The PDK used here is IHP SG13G2 with a modified .lib file: the timing, capacitance and power values were changed, while the .lef, .gds and wire RC files are unchanged. All results below are for the modified .lib, and differ from what the original PDK gives.

### config.mk
export PLATFORM = ihp-sg13g2
export DESIGN_NAME = uart_rx_frontend_flat
export DESIGN_NICKNAME = d
export VERILOG_FILES = /design/src/rtl/uart_pkg.sv /design/src/rtl/uart_rx_frontend_if.sv /design/src/rtl/uart_baud_tick.sv /design/src/rtl/uart_rx_frontend.sv /design/src/flat_wrapper.sv
export SDC_FILE = /design/constraint.sdc
export NUM_CORES = 1
export LEC_CHECK = 0
export BUFFER_PORTS_ARGS = -buffer_cell sg13g2_buf_2
export CAP_MARGIN = 20
export CORE_ASPECT_RATIO = 1.4
export CORE_MARGIN = 18
export CORE_UTILIZATION = 45
export DETAILED_ROUTE_END_ITERATION = 12
export GPL_TIMING_DRIVEN = 0
export LIB_FILES = /design/modified/sg13g2_stdcell_typ_1p20V_25C.lib
export PLACE_DENSITY = 0.66
export SLEW_MARGIN = 25
export SYNTH_ARGS = -nofsm -noshare
export SYNTH_HDL_FRONTEND = slang
export SYNTH_SLANG_ARGS = --single-unit
### constraint.sdc
create_clock -name clk_50Mhz -period 1.3 [get_ports clk_50Mhz]
set_input_delay 0 -clock clk_50Mhz [delete_from_list [all_inputs] [get_ports clk_50Mhz]]
set_output_delay 0 -clock clk_50Mhz [all_outputs]
set_load 0.005 [all_outputs]
### src/rtl/uart_pkg.sv
// rtl/uart_pkg.sv - shared types and helpers for the UART receive/transmit blocks
package uart_pkg;

    typedef enum logic [2:0] {
        IDLE,
        START,
        DATA,
        PARITY,
        STOP,
        BREAK
    } rx_state_e;

    localparam int OVERSAMPLE_DEFAULT = 16;
    localparam int M = OVERSAMPLE_DEFAULT / 2 - 1;

    // Clocks per oversample tick, rounded to nearest.
    function automatic int calc_div(input int clk_freq, input int baud, input int oversample);
        int rate;
        rate = baud * oversample;
        return (clk_freq + rate / 2) / rate;
    endfunction

    function automatic int mid_point(input int oversample);
        return oversample / 2 - 1;
    endfunction

endpackage

### src/rtl/uart_rx_frontend_if.sv
// rtl/uart_rx_frontend_if.sv - processor-side register view of the UART receiver
interface uart_rx_frontend_if;

    logic       rd_ack;
    logic [7:0] rx_data;
    logic       rx_valid;
    logic       frame_err;
    logic       overrun;
    logic       parity_err;
    logic       busy;

    modport master (
        input  rd_ack,
        output rx_data,
        output rx_valid,
        output frame_err,
        output overrun,
        output parity_err,
        output busy
    );

    modport slave (
        output rd_ack,
        input  rx_data,
        input  rx_valid,
        input  frame_err,
        input  overrun,
        input  parity_err,
        input  busy
    );

endinterface

### src/rtl/uart_baud_tick.sv
// rtl/uart_baud_tick.sv - divide-by-DIV counter emitting a one-cycle oversample tick
module uart_baud_tick #(
    parameter int DIV = 27
) (
    input  logic clk,
    input  logic rst_n,
    input  logic clr,
    output logic tick
);

    localparam int CW = (DIV > 1) ? $clog2(DIV) : 1;

    logic [CW-1:0] cnt_q;
    logic [CW-1:0] cnt_d;

    always_comb begin
        tick  = (cnt_q == CW'(DIV - 1));
        cnt_d = cnt_q + CW'(1);
        if (clr || tick) begin
            cnt_d = '0;
        end
    end

    always_ff @(posedge clk or negedge rst_n) begin
        if (!rst_n) begin
            cnt_q <= '0;
        end else begin
            cnt_q <= cnt_d;
        end
    end

endmodule

### src/rtl/uart_rx_frontend.sv
// rtl/uart_rx_frontend.sv - 16x oversampled 8N1 receiver; define UART_RX_PARITY_EN for an even-parity bit
module uart_rx_frontend
    import uart_pkg::*;
#(
    parameter int CLK_FREQ   = 50000000,
    parameter int BAUD       = 115200,
    parameter int OVERSAMPLE = 16
) (
    input  logic                  clk_50Mhz,
    input  logic                  rst_n,
    input  logic                  rx,
    uart_rx_frontend_if.master    bus
);

    localparam int DIV = calc_div(CLK_FREQ, BAUD, OVERSAMPLE);
    localparam int MID = mid_point(OVERSAMPLE);
    localparam int SW  = $clog2(OVERSAMPLE);

    logic            rx_meta_q;
    logic            rxs_q;
    logic            rxs_prev_q;
    rx_state_e       state_q,      state_d;
    logic [SW-1:0]   s_q,          s_d;
    logic [2:0]      bit_idx_q,    bit_idx_d;
    logic [1:0]      smp_q,        smp_d;
    logic [7:0]      shift_q,      shift_d;
    logic [7:0]      rx_data_q,    rx_data_d;
    logic            rx_valid_q,   rx_valid_d;
    logic            frame_err_q,  frame_err_d;
    logic            overrun_q,    overrun_d;
    logic            busy_q,       busy_d;
`ifdef UART_RX_PARITY_EN
    logic            parity_err_q, parity_err_d;
    logic            set_pe;
`endif

    logic tick;
    logic baud_clr;
    logic majority;
    logic mid_tick;
    logic last_tick;
    logic commit;
    logic set_fe;

    uart_baud_tick #(
        .DIV (DIV)
    ) u_baud_tick (
        .clk   (clk_50Mhz),
        .rst_n (rst_n),
        .clr   (baud_clr),
        .tick  (tick)
    );

    // Two stored samples plus the live one form the three-sample vote ending at mid-bit.
    assign majority  = (smp_q[1] & smp_q[0]) | (smp_q[1] & rxs_q) | (smp_q[0] & rxs_q);
    assign mid_tick  = tick && (s_q == SW'(MID));
    assign last_tick = tick && (s_q == SW'(OVERSAMPLE - 1));

    always_comb begin
        state_d     = state_q;
        s_d         = s_q;
        bit_idx_d   = bit_idx_q;
        smp_d       = smp_q;
        shift_d     = shift_q;
        rx_data_d   = rx_data_q;
        rx_valid_d  = rx_valid_q;
        frame_err_d = frame_err_q;
        overrun_d   = overrun_q;
        baud_clr    = 1'b0;
        commit      = 1'b0;
        set_fe      = 1'b0;
`ifdef UART_RX_PARITY_EN
        parity_err_d = parity_err_q;
        set_pe       = 1'b0;
`endif

        if (tick) begin
            s_d   = last_tick ? '0 : s_q + SW'(1);
            smp_d = {smp_q[0], rxs_q};
        end

        case (state_q)
            IDLE: begin
                if (rxs_prev_q && !rxs_q) begin
                    state_d  = START;
                    s_d      = '0;
                    baud_clr = 1'b1;
                end
            end
            START: begin
                if (mid_tick && majority) begin
                    state_d = IDLE;
                end else if (last_tick) begin
                    state_d   = DATA;
                    bit_idx_d = 3'd0;
                end
            end
            DATA: begin
                if (mid_tick) begin
                    shift_d = {majority, shift_q[7:1]};
                end
                if (last_tick) begin
                    if (bit_idx_q == 3'd7) begin
`ifdef UART_RX_PARITY_EN
                        state_d = PARITY;
`else
                        state_d = STOP;
`endif
                    end else begin
                        bit_idx_d = bit_idx_q + 3'd1;
                    end
                end
            end
`ifdef UART_RX_PARITY_EN
            PARITY: begin
                if (mid_tick && (majority != ^shift_q)) begin
                    set_pe = 1'b1;
                end
                if (last_tick) begin
                    state_d = STOP;
                end
            end
`endif
            STOP: begin
                if (mid_tick) begin
                    if (majority) begin
                        commit  = 1'b1;
                        state_d = IDLE;
                    end else begin
                        set_fe  = 1'b1;
                        state_d = BREAK;
                    end
                end
            end
            BREAK: begin
                if (rxs_q) begin
                    state_d = IDLE;
                end
            end
            default: begin
                state_d = IDLE;
            end
        endcase

        // Acknowledge clears first so that a same-cycle set or commit takes priority.
        if (bus.rd_ack) begin
            rx_valid_d  = 1'b0;
            frame_err_d = 1'b0;
            overrun_d   = 1'b0;
`ifdef UART_RX_PARITY_EN
            parity_err_d = 1'b0;
`endif
        end
        if (commit) begin
            if (!rx_valid_q || bus.rd_ack) begin
                rx_data_d  = shift_q;
                rx_valid_d = 1'b1;
            end else begin
                overrun_d = 1'b1;
            end
        end
        if (set_fe) begin
            frame_err_d = 1'b1;
        end
`ifdef UART_RX_PARITY_EN
        if (set_pe) begin
            parity_err_d = 1'b1;
        end
`endif

        busy_d = (state_d != IDLE);
    end

    always_ff @(posedge clk_50Mhz or negedge rst_n) begin
        if (!rst_n) begin
            rx_meta_q   <= 1'b1;
            rxs_q       <= 1'b1;
            rxs_prev_q  <= 1'b1;
            state_q     <= IDLE;
            s_q         <= '0;
            bit_idx_q   <= 3'd0;
            smp_q       <= 2'b11;
            shift_q     <= 8'h00;
            rx_data_q   <= 8'h00;
            rx_valid_q  <= 1'b0;
            frame_err_q <= 1'b0;
            overrun_q   <= 1'b0;
            busy_q      <= 1'b0;
        end else begin
            rx_meta_q   <= rx;
            rxs_q       <= rx_meta_q;
            rxs_prev_q  <= rxs_q;
            state_q     <= state_d;
            s_q         <= s_d;
            bit_idx_q   <= bit_idx_d;
            smp_q       <= smp_d;
            shift_q     <= shift_d;
            rx_data_q   <= rx_data_d;
            rx_valid_q  <= rx_valid_d;
            frame_err_q <= frame_err_d;
            overrun_q   <= overrun_d;
            busy_q      <= busy_d;
        end
    end

`ifdef UART_RX_PARITY_EN
    always_ff @(posedge clk_50Mhz or negedge rst_n) begin
        if (!rst_n) begin
            parity_err_q <= 1'b0;
        end else begin
            parity_err_q <= parity_err_d;
        end
    end
    assign bus.parity_err = parity_err_q;
`else
    assign bus.parity_err = 1'b0;
`endif

    assign bus.rx_data   = rx_data_q;
    assign bus.rx_valid  = rx_valid_q;
    assign bus.frame_err = frame_err_q;
    assign bus.overrun   = overrun_q;
    assign bus.busy      = busy_q;

endmodule
### src/flat_wrapper.sv
// flat-port wrapper written by rule: the top's interface ports become plain ports
module uart_rx_frontend_flat import uart_pkg::*;
#(
    parameter int CLK_FREQ   = 50000000,
    parameter int BAUD       = 115200,
    parameter int OVERSAMPLE = 16
)
  (clk_50Mhz, rst_n, rx, bus_rd_ack, bus_rx_data, bus_rx_valid, bus_frame_err, bus_overrun, bus_parity_err, bus_busy);
  uart_rx_frontend_if bus_i ();
  input  logic clk_50Mhz;
  input  logic rst_n;
  input  logic rx;
  input wire logic [$bits(bus_i.rd_ack)-1:0] bus_rd_ack;
  output wire logic [$bits(bus_i.rx_data)-1:0] bus_rx_data;
  output wire logic [$bits(bus_i.rx_valid)-1:0] bus_rx_valid;
  output wire logic [$bits(bus_i.frame_err)-1:0] bus_frame_err;
  output wire logic [$bits(bus_i.overrun)-1:0] bus_overrun;
  output wire logic [$bits(bus_i.parity_err)-1:0] bus_parity_err;
  output wire logic [$bits(bus_i.busy)-1:0] bus_busy;
  assign bus_i.rd_ack = bus_rd_ack;
  assign bus_rx_data = bus_i.rx_data;
  assign bus_rx_valid = bus_i.rx_valid;
  assign bus_frame_err = bus_i.frame_err;
  assign bus_overrun = bus_i.overrun;
  assign bus_parity_err = bus_i.parity_err;
  assign bus_busy = bus_i.busy;
  uart_rx_frontend #(.CLK_FREQ(CLK_FREQ), .BAUD(BAUD), .OVERSAMPLE(OVERSAMPLE)) u_core (.clk_50Mhz(clk_50Mhz), .rst_n(rst_n), .rx(rx), .bus(bus_i));
endmodule
### ihp-sg13g2_excerpts/config.mk
# Some lines of ihp-sg13g2/config.mk
# The design's config.mk overrides what is set with ?=.
export DONT_USE_CELLS += \
sg13g2_lgcp_1 \
sg13g2_sighold \
sg13g2_slgcp_1 \
sg13g2_dfrbp_2
export MIN_ROUTING_LAYER    ?= Metal2
export MAX_ROUTING_LAYER    ?= Metal5
### ihp-sg13g2_excerpts/tech.lef
# Some lines of ihp-sg13g2/lef/sg13g2_tech.lef
LAYER Metal1
  TYPE ROUTING ;
  DIRECTION HORIZONTAL ;
  PITCH 0.42 ;
  WIDTH 0.16 ;
END Metal1
LAYER Metal2
  TYPE ROUTING ;
  DIRECTION VERTICAL ;
  PITCH 0.48 ;
  WIDTH 0.20 ;
END Metal2
LAYER Metal3
  TYPE ROUTING ;
  DIRECTION HORIZONTAL ;
  PITCH 0.42 ;
  WIDTH 0.20 ;
END Metal3
LAYER Metal4
  TYPE ROUTING ;
  DIRECTION VERTICAL ;
  PITCH 0.48 ;
  WIDTH 0.20 ;
END Metal4
LAYER Metal5
  TYPE ROUTING ;
  DIRECTION HORIZONTAL ;
  PITCH 0.42 ;
  WIDTH 0.20 ;
END Metal5
# Some lines of ihp-sg13g2/lef/sg13g2_stdcell.lef
SITE CoreSite
  CLASS CORE ;
  SIZE 0.48 BY 3.78 ;
END CoreSite
### ihp-sg13g2_excerpts/setRC.tcl
# Some lines of ihp-sg13g2/setRC.tcl
# Resistance in kohm and capacitance in pF, per um of wire. Final timing uses extracted values instead.
set_layer_rc -layer Metal2 -resistance 2.53519E-03 -capacitance 1.69121E-04
set_layer_rc -layer Metal3 -resistance 1.54329E-03 -capacitance 1.82832E-04
set_layer_rc -layer Metal4 -resistance 6.31424E-04 -capacitance 1.66454E-04
set_layer_rc -layer Metal5 -resistance 6.84051E-04 -capacitance 8.57431E-05
set_wire_rc -signal -resistance 2.07259E-03 -capacitance 1.73072E-04
set_wire_rc -clock -resistance 2.48603E-03 -capacitance 1.44812E-04
### ihp-sg13g2_excerpts/modified/cells.lib
/* modified .lib (not the original values) */
/* An excerpt, not the whole library; the values are the modified ones that the flow read. Cells:
   for some kinds of gate, the type with the most instances after synthesis of run 1. It also covers
   part of the worst setup path after synthesis of run 1. Delay tables are given for some arcs of
   that path, cut to the rows and columns near its slews and loads. Where several tables fit an
   arc's edges, the slowest sets its delay; tables that set no delay on this path are left out.
   Further tables are examples, with their first few index points only. Other cells, attributes and
   tables are omitted. */
/* /design/modified/sg13g2_stdcell_typ_1p20V_25C.lib (modified) */
library (sg13g2_stdcell_typ_1p20V_25C) {
  delay_model : table_lookup;
  capacitive_load_unit (1,pf);
  leakage_power_unit : "1pW";
  time_unit : "1ns";
  voltage_unit : "1V";
  nom_voltage : 1.2;
  power_lut_template (POWER_7x7ds1) {
    variable_1 : input_transition_time;
    variable_2 : total_output_net_capacitance;
  }
  lu_table_template (TIMING_DELAY_7x7ds1) {
    variable_1 : input_net_transition;
    variable_2 : total_output_net_capacitance;
  }
  power_lut_template (passive_POWER_7x1ds1) {
    variable_1 : input_transition_time;
  }
  cell (sg13g2_a21oi_1) {
    area : 9.072;
    cell_leakage_power : 103.029;
    pin (Y) {
      direction : "output";
      function : "!((A1*A2)+B1)";
      timing () {
        related_pin : "A1";
        timing_sense : negative_unate;
        timing_type : combinational;
        cell_rise (TIMING_DELAY_7x7ds1) {
          index_1 ("0.0186, 0.0966, 0.174");
          index_2 ("0.001, 0.0234");
          values ( \
            "0.041281, 0.157259", \
            "0.0639301, 0.185823", \
            "0.0763282, 0.209838" \
          );
        }
      }
    }
    pin (A1) {
      direction : "input";
      capacitance : 0.00259197;
    }
    pin (A2) {
      direction : "input";
      capacitance : 0.00262256;
    }
    pin (B1) {
      direction : "input";
      capacitance : 0.00247533;
    }
  }
  cell (sg13g2_and2_1) {
    area : 9.072;
    cell_leakage_power : 90.8226;
    pin (X) {
      direction : "output";
      function : "(A*B)";
    }
    pin (A) {
      direction : "input";
      capacitance : 0.00249171;
    }
    pin (B) {
      direction : "input";
      capacitance : 0.0024854;
    }
  }
  cell (sg13g2_and3_1) {
    area : 12.7008;
    pin (X) {
      direction : "output";
      function : "(A*B*C)";
      timing () {
        related_pin : "A";
        timing_sense : positive_unate;
        timing_type : combinational;
        cell_rise (TIMING_DELAY_7x7ds1) {
          index_1 ("0.0186, 0.0966, 0.174");
          index_2 ("0.001, 0.0234");
          values ( \
            "0.0943954, 0.173783", \
            "0.127785, 0.207709", \
            "0.152091, 0.233627" \
          );
        }
      }
    }
    pin (A) {
      direction : "input";
      capacitance : 0.00248501;
    }
    pin (B) {
      direction : "input";
      capacitance : 0.00246412;
    }
    pin (C) {
      direction : "input";
      capacitance : 0.00247203;
    }
  }
  cell (sg13g2_buf_8) {
    area : 23.5872;
    cell_leakage_power : 803.52;
    pin (X) {
      direction : "output";
      function : "A";
      timing () {
        related_pin : "A";
        timing_sense : positive_unate;
        timing_type : combinational;
        cell_rise (TIMING_DELAY_7x7ds1) {
          index_1 ("0.0186, 0.0966");
          index_2 ("0.001, 0.1872, 0.312");
          values ( \
            "0.054753, 0.126137, 0.169126", \
            "0.0918049, 0.164341, 0.207185" \
          );
        }
      }
    }
    pin (A) {
      direction : "input";
      capacitance : 0.00676697;
    }
  }
  cell (sg13g2_dfrbpq_1) {
    area : 48.9888;
    cell_leakage_power : 321.625;
    pin (Q) {
      direction : "output";
      function : "IQ";
      timing () {
        related_pin : "CLK";
        timing_sense : non_unate;
        timing_type : rising_edge;
        cell_fall (TIMING_DELAY_7x7ds1) {
          index_1 ("0.0186, 0.0966");
          index_2 ("0.001, 0.0234");
          values ( \
            "0.132685, 0.179841", \
            "0.165029, 0.212294" \
          );
        }
      }
    }
    pin (CLK) {
      direction : "input";
      capacitance : 0.00204956;
      internal_power () {
        rise_power (passive_POWER_7x1ds1) {
          index_1 ("0.0186, 0.0966, 0.174");
          values ( \
            "0.0107154, 0.0103407, 0.0103663" \
          );
        }
      }
    }
    pin (D) {
      direction : "input";
      capacitance : 0.00105052;
    }
    pin (RESET_B) {
      direction : "input";
      capacitance : 0.00376413;
    }
    ff (IQ,IQN) {
      clear : "RESET_B'";
      clocked_on : "CLK";
      next_state : "D";
    }
  }
  cell (sg13g2_inv_1) {
    area : 5.4432;
    cell_leakage_power : 68.0435;
    pin (Y) {
      direction : "output";
      function : "!(A)";
      timing () {
        related_pin : "A";
        timing_sense : negative_unate;
        timing_type : combinational;
        cell_rise (TIMING_DELAY_7x7ds1) {
          index_1 ("0.0186, 0.0966, 0.174");
          index_2 ("0.001, 0.0234, 0.039");
          values ( \
            "0.0191252, 0.0789541, 0.119167", \
            "0.0370451, 0.118462, 0.160278", \
            "0.0459971, 0.149758, 0.19645" \
          );
        }
      }
    }
    pin (A) {
      direction : "input";
      capacitance : 0.00275275;
    }
  }
  cell (sg13g2_mux2_1) {
    area : 18.144;
    cell_leakage_power : 236.485;
    pin (X) {
      direction : "output";
      function : "(!S*A0)+(S*A1)";
      timing () {
        related_pin : "S";
        timing_sense : negative_unate;
        timing_type : combinational;
        when : "(A0 * !A1)";
        cell_fall (TIMING_DELAY_7x7ds1) {
          index_1 ("0.0186, 0.0966");
          index_2 ("0.001, 0.0234");
          values ( \
            "0.112272, 0.165794", \
            "0.139314, 0.192778" \
          );
        }
      }
      internal_power () {
        related_pin : "S";
        rise_power (POWER_7x7ds1) {
          index_1 ("0.0186, 0.0966");
          index_2 ("0.001, 0.0234");
          values ( \
            "0.00943984, 0.00983566", \
            "0.00934485, 0.0097206" \
          );
        }
      }
    }
    pin (A0) {
      direction : "input";
      capacitance : 0.00266933;
    }
    pin (A1) {
      direction : "input";
      capacitance : 0.00276923;
    }
    pin (S) {
      direction : "input";
      capacitance : 0.0048483;
    }
  }
  cell (sg13g2_nand2_1) {
    area : 7.2576;
    cell_leakage_power : 103.182;
    pin (Y) {
      direction : "output";
      function : "!(A*B)";
      internal_power () {
        related_pin : "B";
        rise_power (POWER_7x7ds1) {
          index_1 ("0.0186, 0.0966");
          index_2 ("0.001, 0.0234");
          values ( \
            "0.00164961, 0.00177438", \
            "0.0015206, 0.00165926" \
          );
        }
      }
    }
    pin (A) {
      direction : "input";
      capacitance : 0.00230874;
    }
    pin (B) {
      direction : "input";
      capacitance : 0.0023825;
    }
  }
  cell (sg13g2_nand2b_1) {
    area : 9.072;
    pin (Y) {
      direction : "output";
      function : "!(!A_N*B)";
      timing () {
        related_pin : "A_N";
        timing_sense : positive_unate;
        timing_type : combinational;
        cell_fall (TIMING_DELAY_7x7ds1) {
          index_1 ("0.0186, 0.0966, 0.174");
          index_2 ("0.001, 0.0234, 0.039");
          values ( \
            "0.0626503, 0.158686, 0.222765", \
            "0.0948581, 0.191487, 0.25572", \
            "0.11484, 0.211766, 0.276001" \
          );
        }
      }
    }
    pin (A_N) {
      direction : "input";
      capacitance : 0.00179374;
    }
    pin (B) {
      direction : "input";
      capacitance : 0.0024203;
    }
  }
  cell (sg13g2_nor2_1) {
    area : 7.2576;
    cell_leakage_power : 76.2896;
    pin (Y) {
      direction : "output";
      function : "!(A+B)";
    }
    pin (A) {
      direction : "input";
      capacitance : 0.00261498;
    }
    pin (B) {
      direction : "input";
      capacitance : 0.00251039;
    }
  }
  cell (sg13g2_nor4_2) {
    area : 21.7728;
    pin (Y) {
      direction : "output";
      function : "!(A+B+C+D)";
      timing () {
        related_pin : "C";
        timing_sense : negative_unate;
        timing_type : combinational;
        cell_rise (TIMING_DELAY_7x7ds1) {
          index_1 ("0.0186, 0.0966");
          index_2 ("0.001, 0.0468, 0.078");
          values ( \
            "0.0860002, 0.344516, 0.517891", \
            "0.108255, 0.369071, 0.542971" \
          );
        }
      }
    }
    pin (A) {
      direction : "input";
      capacitance : 0.00495264;
    }
    pin (B) {
      direction : "input";
      capacitance : 0.00491676;
    }
    pin (C) {
      direction : "input";
      capacitance : 0.00487797;
    }
    pin (D) {
      direction : "input";
      capacitance : 0.00475921;
    }
  }
  cell (sg13g2_o21ai_1) {
    area : 9.072;
    cell_leakage_power : 101.312;
    pin (Y) {
      direction : "output";
      function : "!((A1+A2)*B1)";
      timing () {
        related_pin : "A1";
        timing_sense : negative_unate;
        timing_type : combinational;
        cell_rise (TIMING_DELAY_7x7ds1) {
          index_1 ("0.0186, 0.0966");
          index_2 ("0.001, 0.0234, 0.039");
          values ( \
            "0.0494627, 0.165484, 0.244928", \
            "0.0705577, 0.189464, 0.269117" \
          );
        }
      }
    }
    pin (A1) {
      direction : "input";
      capacitance : 0.00323669;
    }
    pin (A2) {
      direction : "input";
      capacitance : 0.00320698;
    }
    pin (B1) {
      direction : "input";
      capacitance : 0.00308124;
    }
  }
  cell (sg13g2_or2_1) {
    area : 9.072;
    cell_leakage_power : 89.6181;
    pin (X) {
      direction : "output";
      function : "(A+B)";
      timing () {
        related_pin : "A";
        timing_sense : positive_unate;
        timing_type : combinational;
        cell_rise (TIMING_DELAY_7x7ds1) {
          index_1 ("0.0186, 0.0966");
          index_2 ("0.001, 0.0234, 0.039");
          values ( \
            "0.0484754, 0.105213, 0.142566", \
            "0.0804361, 0.137624, 0.175022" \
          );
        }
      }
    }
    pin (A) {
      direction : "input";
      capacitance : 0.001975;
    }
    pin (B) {
      direction : "input";
      capacitance : 0.0018377;
    }
  }
  cell (sg13g2_tielo) {
    area : 7.2576;
    cell_leakage_power : 65.3682;
    pin (L_LO) {
      direction : "output";
      function : "0";
    }
  }
  cell (sg13g2_xnor2_1) {
    area : 14.5152;
    cell_leakage_power : 262.935;
    pin (Y) {
      direction : "output";
      function : "!(A^B)";
      timing () {
        related_pin : "A";
        timing_sense : non_unate;
        timing_type : combinational;
        cell_rise (TIMING_DELAY_7x7ds1) {
          index_1 ("0.0186, 0.0966, 0.174");
          index_2 ("0.001, 0.0234, 0.039");
          values ( \
            "0.0522203, 0.178958, 0.265293", \
            "0.0786603, 0.20984, 0.296524", \
            "0.0950853, 0.236512, 0.323945" \
          );
        }
      }
    }
    pin (A) {
      direction : "input";
      capacitance : 0.00562179;
    }
    pin (B) {
      direction : "input";
      capacitance : 0.00508831;
    }
  }
}
The following results are with the modified .lib, not the original.
Word-level counts from Yosys, hierarchy flattened

Cells that the tools add are included.

Bitwise operators: 5
Reductions and logical operators: 15
Equality and inequality tests: 12
Multiplexer cells: 35
$add $sub $neg: 3

Operators with widths:

| cell                                           | number |
|---|---|
| two-way mux 3 bit                              | 12 |
| two-way mux 1 bit                              | 16 |
| two-way mux 4 bit                              | 4 |
| case mux 3 bit (5 select lines)                | 1 |
| == test 3 bit (second input constant)          | 3 |
| case mux 3 bit (2 select lines)                | 1 |
| adder 5 x 1 -> 5 bit (second input constant)   | 1 |
| == test 5 bit (second input constant)          | 1 |
| two-way mux 5 bit                              | 1 |
| AND reduction 5 bit                            | 1 |
| adder 4 x 1 -> 4 bit (second input constant)   | 1 |
| == test 4 x 3 -> 1 bit (second input constant) | 1 |
| == test 4 bit (second input constant)          | 1 |
| logical AND 1 bit                              | 4 |
| != test 2 x 1 -> 1 bit (second input constant) | 2 |
| != test 2 bit (second input constant)          | 2 |
| AND reduction 2 bit                            | 2 |
| nonzero test 2 bit                             | 2 |
| adder 3 x 1 -> 3 bit (second input constant)   | 1 |
| bitwise AND 1 bit                              | 3 |
| == test 3 x 1 -> 1 bit (second input constant) | 1 |
| == test 3 x 2 -> 1 bit (second input constant) | 1 |
| logical NOT 3 bit                              | 1 |
| nonzero test 3 bit                             | 1 |
| other kinds (3)                                | 6 |

Register bits: 40
Bits of input ports: 4
Output and inout bits: 13

Longest topological paths before layout

Gate-level depths: netlist of run 1.

Word-level depth: 7
Mapped depth: 7
Gate-level depth less buffers: 5

By module

From an unflattened synthesis of run 1, not the netlist that was laid out.

Cells, all modules: 160
Area total of the unflattened synthesis: 3323.9 sq um

Modules (own cells, without submodules):

| module           | sequential area each (sq um) | area an instance (sq um) | cells each | times used |
|---|---|---|---|---|
| uart_rx_frontend | 1714.6                       | 2770.6                   | 128        | 1 |
| uart_baud_tick   | 244.9                        | 553.4                    | 32         | 1 |

Least setup slack after synthesis of run 1

Ideal clock, no wire load.

Path type: register -> register
From: reg u_core.u_baud_tick.cnt_q[0]
To: reg u_core.rx_data_q[1] (netlist: u_core.bus.rx_data[1])
Stages on the path, launching flop included: 8
Path slack: 200 ps
Clock period less this slack: 1100 ps
Buffers on the path: 2
Library setup time: 103 ps
Arrival time: 998 ps
Path through: dfrbpq_1 buf_16 nand2b_1 nor4_2 nor2b_2 and3_1 buf_8 mux2_1

Longest elaborated chain between the ends: 5

RTL lines:

| what                          | line                    | RTL |
|---|---|---|
| start: declaration            | uart_baud_tick.sv:13    | `logic [CW-1:0] cnt_q;` |
| start signal: assignment      | uart_baud_tick.sv:28    | `cnt_q <= cnt_d;` |
| == test 5 bit                 | uart_baud_tick.sv:17    | `tick = (cnt_q == CW'(DIV - 1));` |
| logical AND 1 bit             | uart_rx_frontend.sv:56  | `assign mid_tick = tick && (s_q == SW'(MID));` |
| two-way mux 1 bit             | uart_rx_frontend.sv:125 | `if (mid_tick) begin` |
| two-way mux 1 bit             | uart_rx_frontend.sv:82  | `case (state_q)` |
| AND reduction 2 bit (no line) | --                      |  |
| end signal: assignment        | uart_rx_frontend.sv:198 | `rx_data_q <= rx_data_d;` |
| end: declaration              | uart_rx_frontend.sv:27  | `logic [7:0] rx_data_q, rx_data_d;` |

No other way between the ends.
A chain may end at the register's enable or synchronous reset.

Final worst setup path of run 1

From: reg u_core.u_baud_tick.cnt_q[0]
To: reg u_core.rx_data_q[5] (netlist: u_core.bus.rx_data[5])

Same word-level chain as after synthesis.

Use of the excerpt's cells after synthesis of run 1

Instances and area:

| cell type                     | number | total area (sq um) |
|---|---|---|
| dfrbpq_1                      | 40     | 1959.6 |
| mux2_1                        | 18     | 326.6 |
| nand2_1                       | 13     | 94.3 |
| nor2_1                        | 12     | 87.1 |
| nand2b_1                      | 11     | 99.8 |
| o21ai_1                       | 10     | 90.7 |
| a21oi_1                       | 7      | 63.5 |
| and2_1                        | 4      | 36.3 |
| inv_1                         | 4      | 21.8 |
| xnor2_1                       | 3      | 43.5 |
| buf_8                         | 2      | 47.2 |
| nor4_2                        | 1      | 21.8 |
| and3_1                        | 1      | 12.7 |
| or2_1                         | 1      | 9.1 |
| tielo                         | 1      | 7.3 |
| types not in the excerpt (15) | 28     | 341.1 |
| all cells                     | 156    | 3262.3 |

Worst setup path after synthesis of run 1, arc by arc

Ideal clock, no wire load.

Path type: register -> register
Launch clock arrival: 0.0000 ns

Arc by arc:

| cell type | pins     | transitions  | slew at the input (ns) | fanout | output load (pF) | arc delay (ns) | output arrival (ns) |
|---|---|---|---|---|---|---|---|
| dfrbpq_1  | CLK to Q | rise to fall | 0.0000                 | 1      | 0.0132           | 0.1507         | 0.1507 |
| buf_16    | A to X   | fall to fall | 0.0426                 | 8      | 0.0243           | 0.0771         | 0.2279 |
| nand2b_1  | A_N to Y | fall to fall | 0.0210                 | 1      | 0.0048           | 0.0801         | 0.3080 |
| nor4_2    | C to Y   | fall to rise | 0.0454                 | 8      | 0.0198           | 0.1998         | 0.5079 |
| nor2b_2   | B_N to Y | rise to rise | 0.2130                 | 3      | 0.0073           | 0.1598         | 0.6676 |
| and3_1    | A to X   | rise to rise | 0.0492                 | 1      | 0.0069           | 0.1284         | 0.7960 |
| buf_8     | A to X   | rise to rise | 0.0497                 | 8      | 0.0391           | 0.0842         | 0.8803 |
| mux2_1    | S to X   | rise to fall | 0.0334                 | 1      | 0.0011           | 0.1175         | 0.9978 |

Arrival time: 0.9978 ns
Data required time: 1.1974 ns
Path slack: 0.1996 ns

The following results are with the modified .lib, not the original.
==> results.md, run 1 <==
- In this run the core area contains 26 standard-cell rows.
- The total power divided by cell area is 732 nW/um^2.
- The register area share after synthesis is 60.1%.
- The synthesized netlist contains 30 unique library cells.
- Synthesis inferred 40 register bits.
- The repair_antennas step left the layout with diodes totalling 0.
- Wires add up to between 4000 and 5000 um.
- Measured against its own limit, the worst slew margin works out to 90.9%.
- The worst setup path is of the reg2reg kind.
- 17 I/O pins were placed.
- The post-route cell area is 3640 um^2.
- The tool flagged a number of max-cap violations equal to 0.
- The via count of the first global-routing pass came to about 1200.
- The clock latency at the later pin of the worst-skew pair is 0.21 ns.
- For this design the static power due to leakage is 0.251 uW.
- The number of input and output port buffers inserted is 15.
- The core area is about 7000 um^2.
- Entering global routing, the biggest net connects 9 pins.
- The final critical-path share of the clock period is between 80 and 90%.
- The final hold violation count is 0.
- The final number of setup-violating endpoints is 0.
- The overall via count from detail_route is around 1200.
- The slew at the pin closest to its max-slew limit is 0.228 ns.
- The first global-routing pass estimated 7560 um of wire.
- The post-route netlist has 17.2% of its cells at a drive strength greater than 1.
- The clock-pin slew reported for the worst setup and hold paths after clock tree synthesis is 0.04 ns.
- The die covers 14800 um^2.
- The kind of path behind the tightest hold check is in2async.
- In this run the vertical extent of the chip is 137 um.
- Of all nets on the critical path, the largest fanout is 8.
- After filler insertion, the fill cell instance count of the layout stands at 388.
- The synthesis warning total is 1.
- The total power after layout is between 2000 and 3000 uW.
- TritonCTS built the clock tree.
- The final-report max-slew violation count is 0.
- The number of violations reported at the end of detailed-routing iteration 0 is 60.
- The first TritonRoute pass finished after 4 iterations.
- Summed over all layers, the global routing overflow is 0.
- The DRC violation count after routing is 0.
- The width of the die is 108 um.
- The time the final worst path needs with I/O delays and setup is 1.15 ns.
- The post-cts resize count is 0.
- Setup repair after global routing left no endpoint under its margin.
- The number of clock buffers inserted by TritonCTS is 9.
- In the final design database the tool counted 198 nets.
- The mean area per synthesized cell is 20.9 um^2.
- Global routing used under 10% of the available tracks across all layers.
- The number of H-tree levels is 3.
- The category of the worst setup path capture point is a flop.
- The final core utilization is about half.
- The number of sinks on the clock net is 40.
- Across the VDD grid, the largest voltage drop is 8.28 mV.
- In the synthesized netlist the dominant register cell turns out to be sg13g2_dfrbpq_1.
- For this configuration, the core starts out at a cell density of around 46%.
- Detailed placement ended at an HPWL of 3450 um.
- The root buffer cell chosen for the clock tree is sg13g2_buf_4.
- The fmax is 0.871 GHz.
- Once detail routing completed, the nets flagged for antenna violations numbered 0.
- The well-tap cell count is 0.
- The initial antenna violation count is 0.
- The number of max-fanout violations in the final report is 0.
- In the layout the commonest cells are sg13g2_dfrbpq_1, sg13g2_mux2_1, sg13g2_buf_2.
- The arrival time of data at the critical path endpoint is ~1.3 ns.
- The commonest non-fill, non-tap cell in the layout is sg13g2_dfrbpq_1.
- The instance area after placement is 3450 um^2.
- The via-per-instance ratio is ~6.1.
- The run finished with clean final reports.
- The total negative slack is 0 ns.
- The clock passes through at most 2 buffers.
- The required time of the critical path is around 1.4 ns.
- The worst setup path is launched from a flop.
- The post-synth net total is 160.
- The number of instances in the synthesized netlist is 156.
- The growth of design area from synthesis to finish is 11.5%.
- The clock arrives with 0.00408 ns of skew.
- The mapped netlist covers roughly 3300 um^2.
- Dividing the detail-routed wire length by the instance count gives 24.5 um.
- The final weighted congestion in routability-driven placement is 0.453.
==> final cells by class <==
cell class | instances | area [um^2] | share of cell area, %
buffer | 5 | 107 | 2.94
clock buffer | 9 | 131 | 3.59
inverter | 4 | 21.8 | 0.599
multi-input combinational | 106 | 1170 | 32.1
sequential | 40 | 1960 | 53.9
tie | 1 | 7.26 | 0.200
timing repair buffer | 27 | 243 | 6.69
==> worst paths after layout <==
path | startpoint | to | slack, ns | cells past startpoint
worst max register to register | u_core.u_baud_tick.cnt_q[0] | u_core.bus.rx_data[5] | 0.15 | 8
max in group asynchronous | rst_n | u_core.bus.rx_data[3] | 0.56 | 5
min in group clk_50Mhz | u_core.rx_meta_q | u_core.rxs_q | 0.16 | 0
worst min register to register | u_core.rx_meta_q | u_core.rxs_q | 0.16 | 0
worst min-delay path | rst_n | u_core.state_q[1] | 0.07 | 2
worst max-delay path | u_core.u_baud_tick.cnt_q[0] | u_core.bus.rx_data[5] | 0.15 | 8
==> cell usage after synthesis, types with 2 or more instances <==
master	number	area share [%]
sg13g2_nand2b_1	11	3.1
sg13g2_nand3_1	6	1.7
sg13g2_dfrbpq_1	40	60
sg13g2_nor2_1	12	2.7
sg13g2_o21ai_1	10	2.8
sg13g2_nor2b_1	3	0.83
sg13g2_buf_1	2	0.44
sg13g2_xnor2_1	3	1.3
sg13g2_a21o_1	3	1.2
sg13g2_buf_8	2	1.4
sg13g2_and2_1	4	1.1
sg13g2_inv_1	4	0.67
sg13g2_xor2_1	3	1.3
sg13g2_mux2_1	18	10
sg13g2_nor3_1	2	0.56
sg13g2_nand2_1	13	2.9
sg13g2_a21oi_1	7	1.9
==> worst max-delay path: stages, from the launching register on <==
cell             delay, ns
sg13g2_dfrbpq_1       0.17
sg13g2_buf_16         0.08
sg13g2_nand2b_1       0.09
sg13g2_nor4_2         0.13
sg13g2_buf_2          0.12
sg13g2_nor2b_2        0.11
sg13g2_and3_1         0.13
sg13g2_buf_8          0.09
sg13g2_mux2_1         0.13
==> stage by stage <==
stage	cells	setup WS (ns)	hold slack, ns
after floorplan	156	0.200	0.0437
after global placement	171	0.0819	0.101
after detailed placement	178	0.0623	0.104
after CTS	189	0.0481	0.0766
after global routing	192	0.0821	0.0688
final	192	0.152	0.0717
==> metal layers <==
layer / wire length [um] / track usage, % / vias up
Metal5: 0 / 0 / -
Metal4: 48 / 0 / 0
Metal3: 1900 / 6.83 / 13
Metal2: 2750 / 13.9 / 530
Metal1: - / - / 632
==> cells by family (layout without fill, tap and decap cells) <==
| group | after synthesis | in the layout | synth area share (%) |
|---|---|---|---|
| AND/OR/NAND/NOR | 61 | 61 | 16.9 |
| flip-flops | 40 | 40 | 60.1 |
| AO/OA/AOI/OAI | 21 | 21 | 6.23 |
| multiplexers | 18 | 18 | 10.0 |
| buffers and inverters | 9 | 45 | 3.95 |
| XOR/XNOR | 6 | 6 | 2.67 |
| other | 1 | 1 | 0.222 |
==> sequential cells by signal, indices dropped and copies added (netlist names) <==
signal / flops
u_core.bit_idx_q: 3
u_core.rx_meta_q: 1
u_core.smp_q: 2
u_core.bus.rx_valid: 1
u_core.bus.busy: 1
u_core.bus.rx_data: 8
u_core.rxs_prev_q: 1
u_core.rxs_q: 1
u_core.s_q: 4
u_core.state_q: 3
u_core.bus.frame_err: 1
u_core.shift_q: 8
u_core.u_baud_tick.cnt_q: 5
u_core.bus.overrun: 1
==> where the power goes <==
| group | internal (uW) | switching (uW) | total (uW) |
|---|---|---|---|
| clock network | 278 | 217 | 495 |
| registers | 1780 | 65.4 | 1850 |
| logic | 188 | 129 | 318 |
==> repair_timing <==
item,CTS,global route
hold endpoints to repair,4,0
endpoints found under the setup margin,0,9
hold buffers,2,0
setup buffers,0,3
(Power assumes the default switching activity.)
==> run 2, diff against run 1 <==
--- a/config.mk
+++ b/config.mk
@@ -5,7 +5,9 @@
 export SDC_FILE = /design/constraint.sdc
 export NUM_CORES = 1
 export LEC_CHECK = 0
-export BUFFER_PORTS_ARGS = -buffer_cell sg13g2_buf_2
+export ABC_AREA = 1
+export ABC_CLOCK_PERIOD_IN_PS = 1300
+export BUFFER_PORTS_ARGS = -buffer_cell sg13g2_buf_1
 export CAP_MARGIN = 20
 export CORE_ASPECT_RATIO = 1.4
 export CORE_MARGIN = 18
The following results are with the modified .lib, not the original.
==> results.md, run 2 <==
- The kind of path behind the tightest hold check is in2async.
- Using the TritonRoute via totals, the vias-per-cell ratio works out to 5.56.
- The I/O pin count is 17.
- The worst setup path is captured at a flop.
- The cell at the root of the clock tree is sg13g2_buf_4.
- The worst reg2reg path endpoint is u_core.bus.rx_data[4].
- The switching component of the power is 373 uW.
- The initial utilization of the core area, before any placement, comes to 45.7%.
- The clock latency at the later pin of the worst-skew pair is 0.21 ns.
- The via count of the first global-routing pass is 1323.
- The distinct cell type count after synthesis is 22.
- The count of buffers added on input and output ports is 15.
- The register-to-register path setup slack is 0.15 ns.
- The floorplan step set the die height to 135 um.
- The number of max-fanout violations in the final report is 0.
- Between clock sinks in the finished design, the worst skew comes to about 0.0032 ns.
- In this run, the number of DRC markers left after iteration 0 of detailed routing was 71.
- Ranked by total cell area, the synthesized netlist is headed by sg13g2_dfrbpq_1, sg13g2_nand2_1, sg13g2_o21ai_1.
- The number of antenna diodes in the final layout is 0.
- The instance area after placement is 3330 um^2.
- The total iterations of the first detailed-routing run is 4.
- STA puts the critical path data required time at 1.40 ns.
- When the netlist entered floorplanning its net count stood at between 150 and 200.
- The well-tap cell count is 0.
- The post-route cell area is 3600 um^2.
- Dividing the detail-routed wire length by the instance count gives 19.3 um.
- The cell row count is 26.
- The final weighted congestion in routability-driven placement is 0.445.
- The core region is just under 7000 um^2.
- Counting instances in the post-synthesis netlist gives the leading cell types as sg13g2_dfrbpq_1, sg13g2_nand2_1, sg13g2_inv_1.
- VDD sags by at most around 5.5 mV.
- The count of cells in the finished layout, fillers not included, comes to 232.
- Of the total power, registers draw around 74%.
- The pin count of the biggest net entering global routing is 9.
- The final critical-path share of the clock period is 88.2%.
- The total die area is 14500 um^2.
- The number of clock buffers inserted by TritonCTS is 9.
- The power share of the combinational group is 6.7%.
- The flow ran to the end, and the final reports show no timing, DRC or antenna violations.
- Summed over all layers, the global routing overflow is 0.
- The launch instance of the worst register-to-register path is u_core.u_baud_tick.cnt_q[4].
- Across the run, the number of max-cap violations was 0.
- The wire length of the first global-routing pass is 7380 um.
- The most used flip-flop cell after synthesis is sg13g2_dfrbpq_1.
- The clock-pin slew reported for the worst setup and hold paths after clock tree synthesis is 0.04 ns.
- The final number of setup-violating endpoints is 0.
- In this run, placement finished with an instance count of 210.
- The library cell used most frequently in the layout, excluding fill and tap cells, is sg13g2_dfrbpq_1.
- After filler insertion, the fill cell instance count of the layout stands at roughly 400.
- The deepest clock path buffer count is 2.
- Counting flops and latches in the post-synthesis netlist gives 40.
- The number of H-tree levels is 3.
- The post-synthesis cell area is ~3200 um^2.
- The number of instances in the synthesized netlist is 187.
- In the layout the commonest cells are sg13g2_dfrbpq_1, sg13g2_buf_1, sg13g2_nand2_1.
- Derived from the worst setup path, the maximum achievable clock frequency is 0.872 GHz.
- Detailed placement ended at an HPWL of 3270 um.
- The kind of cell with the highest combined delay on the critical path is simple AND/OR/NAND/NOR gates.
- The register area share after synthesis is between 60 and 70%.
- After layout, the minimum clock period comes to 1.15 ns.
- For this run, the number of Yosys warnings is 1.
- The number of sinks on the clock net is 40.
- The internal power of the cells totals 2130 uW.
- The detail route stage leaves a number of antenna-violating nets equal to 0.
- In the final layout, the share of cells above drive strength 1 is 11.2%.
- The headroom to the max-slew limit is a little over four fifths.
- The growth of design area from synthesis to finish is 13.6%.
- The area share of the largest cell type after synthesis is 61.9%.
- The largest individual stage delay along the critical path comes from the cell sg13g2_dfrbpq_1.
- The arrival time of data at the critical path endpoint is ~1.3 ns.
- The slew at the pin closest to its max-slew limit is between 0.4 and 0.5 ns.
- Setup repair after global routing left no endpoint under its margin.
- The final-report max-slew violation count was 0.
- Averaged over all synthesized cells, the footprint is approximately 17 um^2.
- Summed over all cells, the static leakage comes to roughly 0.24 uW.
- The combined global-route utilization of all metal layers is just under 5%.
- The critical path startpoint category is a flop.
- The final layout contains approximately 240 nets.
- The share of total power dissipated in the clock network is about a fifth.
- The setup path with the least slack is of type reg2reg.
- The DRC violation count after routing is 0.
- The final hold violation count came to 0.
- The initial antenna violation count is 0.
- The total power divided by cell area is 695 nW/um^2.
- The final route contains roughly 1300 vias.
- After detailed routing, the total wire length is between 4000 and 5000 um.
- Counting cells, the worst reg-to-reg path comes to 10.
- The number of buffers and inverters on the critical path is 2.
- Among all cell types in the netlist, the one instantiated most often is sg13g2_dfrbpq_1.
- The signal on the critical path passes through nand2_2 -> nor2_2 -> nand4_1 -> nor2b_2 -> nand3_1 -> nor2b_2 -> nand2_2 -> buf_8 -> buf_4 -> o21ai_1.
- The launch point of the worst path is u_core.u_baud_tick.cnt_q[4].
- The switching share of total power is around 15%.
- For this run, the slowest stage of the critical path takes 0.18 ns.
- The largest driver fanout on the critical path is 8.
- The clock tree from TritonCTS is built.
- sg13g2_dfrbpq_1 takes more of the synthesized area than any other cell.
- The width of the die is 107 um.
-- run 2: routing by layer --
metal   up-vias  GRT usage (%)  share of wire [%]  wire, um
Metal5        -              0                  0         0
Metal4        0              0                1.6        70
Metal3       17           7.88                 42      1890
Metal2      548           11.8                 56      2520
Metal1      725              -                  -         -
-- run 2: worst max path at each step --
stage,end,slack [ns],depth (start not counted)
floorplan,u_core.bus.rx_data[5],0.32,10
global placement,u_core.shift_q[6],0.09,7
detailed placement,u_core.shift_q[5],-0.09,8
CTS,u_core.bus.rx_data[5],0.02,10
global route,u_core.bus.rx_data[7],0.003,10
finish,u_core.bus.rx_data[4],0.15,10
-- run 2: cell type report --
cell class	instances	area (um^2)	share of cell area (%)
Sequential cell	40	1960	54.5
Multi-Input combinational cell	113	989	27.5
Timing Repair Buffer	36	288	8.02
Inverter	29	160	4.44
Clock buffer	9	131	3.63
Buffer	4	61.7	1.71
Tie cell	1	7.26	0.202
-- run 2: logic make-up after synthesis --
group | Yosys count | share of synthesized area, %
and+or+nand+nor | 80 | 21.4
buffers and inverters | 33 | 6.99
DFF | 40 | 61.9
other | 1 | 0.229
AOI/OAI and AO/OA | 33 | 9.51
-- run 2: repair_timing --
action                                  in CTS  in global routing
endpoints found under the setup margin      12                 14
resized for setup                            0                  6
gates cloned                                 0                  0
setup buffers                                3                  8
hold buffers                                 2                  0
pin swaps                                    2                  3
endpoints found under the hold margin        3                  0
-- run 2: power groups by stage --
stage               logic (uW)  clock network, uW  registers, uW
floorplan                  119                  0           1830
global placement           153                  0           1850
detailed placement         160                  0           1850
CTS                        166                508           1840
global route               196                554           1850
finish                     169                492           1840
-- run 2: per-stage QoR --
step	hold slack, ns	util (%)	setup TNS [ns]	setup slack (ns)	total power, uW
2_1_floorplan	0.0437	-	0	0.321	1950
3_3_place_gp	0.101	47.2	0	0.0909	2010
3_5_place_dp	0.0983	48.1	-0.352	-0.0864	2010
4_1_cts	0.125	50.7	0	0.0198	2510
5_1_grt	0.128	51.9	0	0.00303	2600
6_report	0.104	51.9	0	0.154	2500
==> run 3, diff against run 2 <==
--- a/config.mk
+++ b/config.mk
@@ -8,14 +8,13 @@
 export ABC_AREA = 1
 export ABC_CLOCK_PERIOD_IN_PS = 1300
 export BUFFER_PORTS_ARGS = -buffer_cell sg13g2_buf_1
-export CAP_MARGIN = 20
 export CORE_ASPECT_RATIO = 1.4
-export CORE_MARGIN = 18
-export CORE_UTILIZATION = 45
+export CORE_MARGIN = 20
+export CORE_UTILIZATION = 57
 export DETAILED_ROUTE_END_ITERATION = 12
 export GPL_TIMING_DRIVEN = 0
 export LIB_FILES = /design/modified/sg13g2_stdcell_typ_1p20V_25C.lib
-export PLACE_DENSITY = 0.66
+export PLACE_DENSITY = 0.81
 export SLEW_MARGIN = 25
 export SYNTH_ARGS = -nofsm -noshare
 export SYNTH_HDL_FRONTEND = slang
The following results are with the modified .lib, not the original.
==> results.md, run 3 (synthesized netlist as in run 2, its figures left out) <==
- The run finished with clean final reports.
- The floorplan step defined a die boundary enclosing 13200 um^2.
- After floorplanning, the core was divided into 22 placement rows.
- The final-report max-slew violation count is 0.
- Clock-pin slew was measured on the worst setup and hold paths at roughly 0.040 ns.
- 17 I/O pins were placed.
- The via count of the first global-routing pass is roughly 1300.
- The power share of the combinational group is approximately 7%.
- The library cell used most frequently in the layout, excluding fill and tap cells, is sg13g2_dfrbpq_1.
- The first routing iteration left 128 violations.
- The number of max-fanout violations in the final report was 0.
- The number of instances in the placed design is 210.
- The routed design uses roughly 1800 um of Metal3 wire.
- The via-per-instance ratio is 5.93.
- The headroom to the max-slew limit is 84.4%.
- Clock tree synthesis inserted a total of 9 buffers.
- The total power divided by cell area is 704 nW/um^2.
- The worst reg-to-reg path cell count is 8.
- The internal portion of the total power is 2120 uW.
- The category of the worst setup path capture point is a flop.
- The well-tap cell count is 0.
- The number of diodes is 0.
- The number of nets with antenna violations after detailed routing is 0.
- The floorplan step set the die height to 128 um.
- After detailed routing, the Metal4 layer carries approximately 190 um of wire.
- The detail-routed net length per standard cell is around 21 um.
- The endpoint identified for the worst register-to-register timing path is u_core.bus.busy.
- The final number of setup-violating endpoints is 0.
- The floorplan step defined a core boundary enclosing 5190 um^2.
- Global routing consumed, over all layers together, 5.44% of the routing resources.
- Detailed placement ended at an HPWL of 3510 um.
- The wire length of the first global-routing pass is 7770 um.
- The floorplan step set the die width to ~100 um.
- The final layout contains 233 nets.
- The number of sinks on the clock net is 40.
- Of the cells placed in the final design, the portion with a size suffix greater than 1 is about a tenth.
- The starting density of the core is 61.0%.
- The largest driver fanout on the critical path is 6.
- The time the final worst path needs with I/O delays and setup is 1.24 ns.
- The congestion estimate from routability-driven global placement came to 0.481.
- The startpoint identified for the worst register-to-register timing path is u_core.u_baud_tick.cnt_q[0].
- The DRC violation count after routing is 0.
- The slew at the pin closest to its max-slew limit is between 0.3 and 0.4 ns.
- The clock tree from TritonCTS is built.
- Between clock sinks in the finished design, the worst skew comes to 0.00441 ns.
- The pin count of the biggest net entering global routing is 9.
- After detailed placement, the total cell area comes to approximately 3300 um^2.
- The final hold violation count is 0.
- The switching component of the power is 370 uW.
- STA classifies the critical path startpoint as a flop.
- The number of max-cap violations is 0.
- The portion of total power attributed to the clock network is about a fifth.
- The top cell types in the final layout, fill and taps aside, are sg13g2_dfrbpq_1, sg13g2_nand2_1, sg13g2_buf_1.
- In this run, flip-flops and latches consume 73.8% of the power.
- Data arrives at the worst endpoint at 1.34 ns.
- The largest voltage drop on the vdd net is 5.96 mV.
- The final critical-path share of the clock period is 95.3%.
- Before antenna repair, the detailed router went through 4 iterations.
- The overall via count from detail_route is 1345.
- Net switching is 14.8% of the power.
- The Metal2 layer wirelength in the final routing is 2710 um.
- On the final layout, the worst hold slack is 0.0880 ns.
- The cell sitting at the root of the clock tree is a sg13g2_buf_4.
- The clock latency at the later pin of the worst-skew pair is 0.20 ns.
- The setup check on the worst reg-to-reg path leaves a slack of 0.06 ns.
- The number of standard cells in the final layout excluding fillers is 227.
- The initial antenna violation count is 0.
- The start-to-end type of the worst setup path is reg2reg.
- Global routing finished with a remaining overflow of 0.
- For the worst setup path, the data required time is about 1.4 ns.
- The kind of path behind the tightest hold check is in2async.
- The number of H-tree levels is 3.
- Timing would allow up to 0.807 GHz.
- The cell leakage power is between 0.1 and 0.15 uW.
- Wires add up to 4740 um.
- The longest clock path from root to sink contains 2 buffers.
- The post-route cell area is 3540 um^2.
- The number of input and output port buffers inserted is 15.
- Relative to the synthesized area, the layout overhead comes to 11.9%.
[run 3: changes by cell type in the layout (fill, tap and decap cells not counted), sizes merged]
cell	previous run	this run
buf	47	42
[run 3: power by group through the flow]
stage | combinational [uW] | clock, uW | sequential (uW)
2_1_floorplan | 119 | 0 | 1830
3_3_place_gp | 151 | 0 | 1850
3_5_place_dp | 165 | 0 | 1860
4_1_cts | 170 | 489 | 1840
5_1_grt | 201 | 528 | 1850
6_report | 171 | 482 | 1840
[run 3: through the flow]
stage	util [%]	setup slack [ns]	total power (uW)	TNS, ns
2_1_floorplan	-	0.321	1950	0
3_3_place_gp	63.1	0.135	2000	0
3_5_place_dp	64.2	-0.0376	2020	-0.268
4_1_cts	67.9	0.0509	2500	0
5_1_grt	68.3	-0.0488	2580	-0.156
6_report	68.3	0.0614	2490	0
[run 3: cell type report]
class,instances,area [um^2]
Inverter,29,160
Tie cell,1,7.26
Buffer,4,61.7
Timing Repair Buffer,31,247
Sequential cell,40,1960
Clock buffer,9,131
Multi-Input combinational cell,113,978
Fill cell,245,1650
[run 3: worst max path at each step]
| stage | start | slack [ns] | to |
|---|---|---|---|
| floorplan | u_core.u_baud_tick.cnt_q[3] | 0.32 | u_core.bus.rx_data[5] |
| global placement | u_core.u_baud_tick.cnt_q[0] | 0.13 | u_core.shift_q[5] |
| detailed placement | u_core.u_baud_tick.cnt_q[4] | -0.04 | u_core.bus.rx_data[2] |
| CTS | u_core.u_baud_tick.cnt_q[4] | 0.05 | u_core.bus.rx_data[2] |
| global route | u_core.u_baud_tick.cnt_q[0] | -0.05 | u_core.shift_q[6] |
| finish | u_core.u_baud_tick.cnt_q[0] | 0.06 | u_core.bus.busy |
[run 3: layer usage]
metal,track usage [%],part of all wire [%],up-vias
Metal2,15.3,57,603
Metal4,0.229,4.1,0
Metal1,-,-,709
Metal3,7.46,39,33
Metal5,0,0,-
[run 3: critical path, cell delays in order (launching register included)]
cell and delay [ns]:
sg13g2_dfrbpq_1 0.19, sg13g2_nand2b_1 0.13, sg13g2_nor3_1 0.18, sg13g2_nand4_1 0.21, sg13g2_buf_1 0.13, sg13g2_nand2b_1 0.05, sg13g2_nand3_1 0.10, sg13g2_nor2b_1 0.11
sg13g2_nand2_1 0.04
[run 3: repair_timing]
action,in CTS,in global routing
hold buffers,2,0
pin swaps,3,2
setup buffers,4,2
setup endpoints to repair,8,8
endpoints found under the hold margin,3,0
resized for setup,0,2
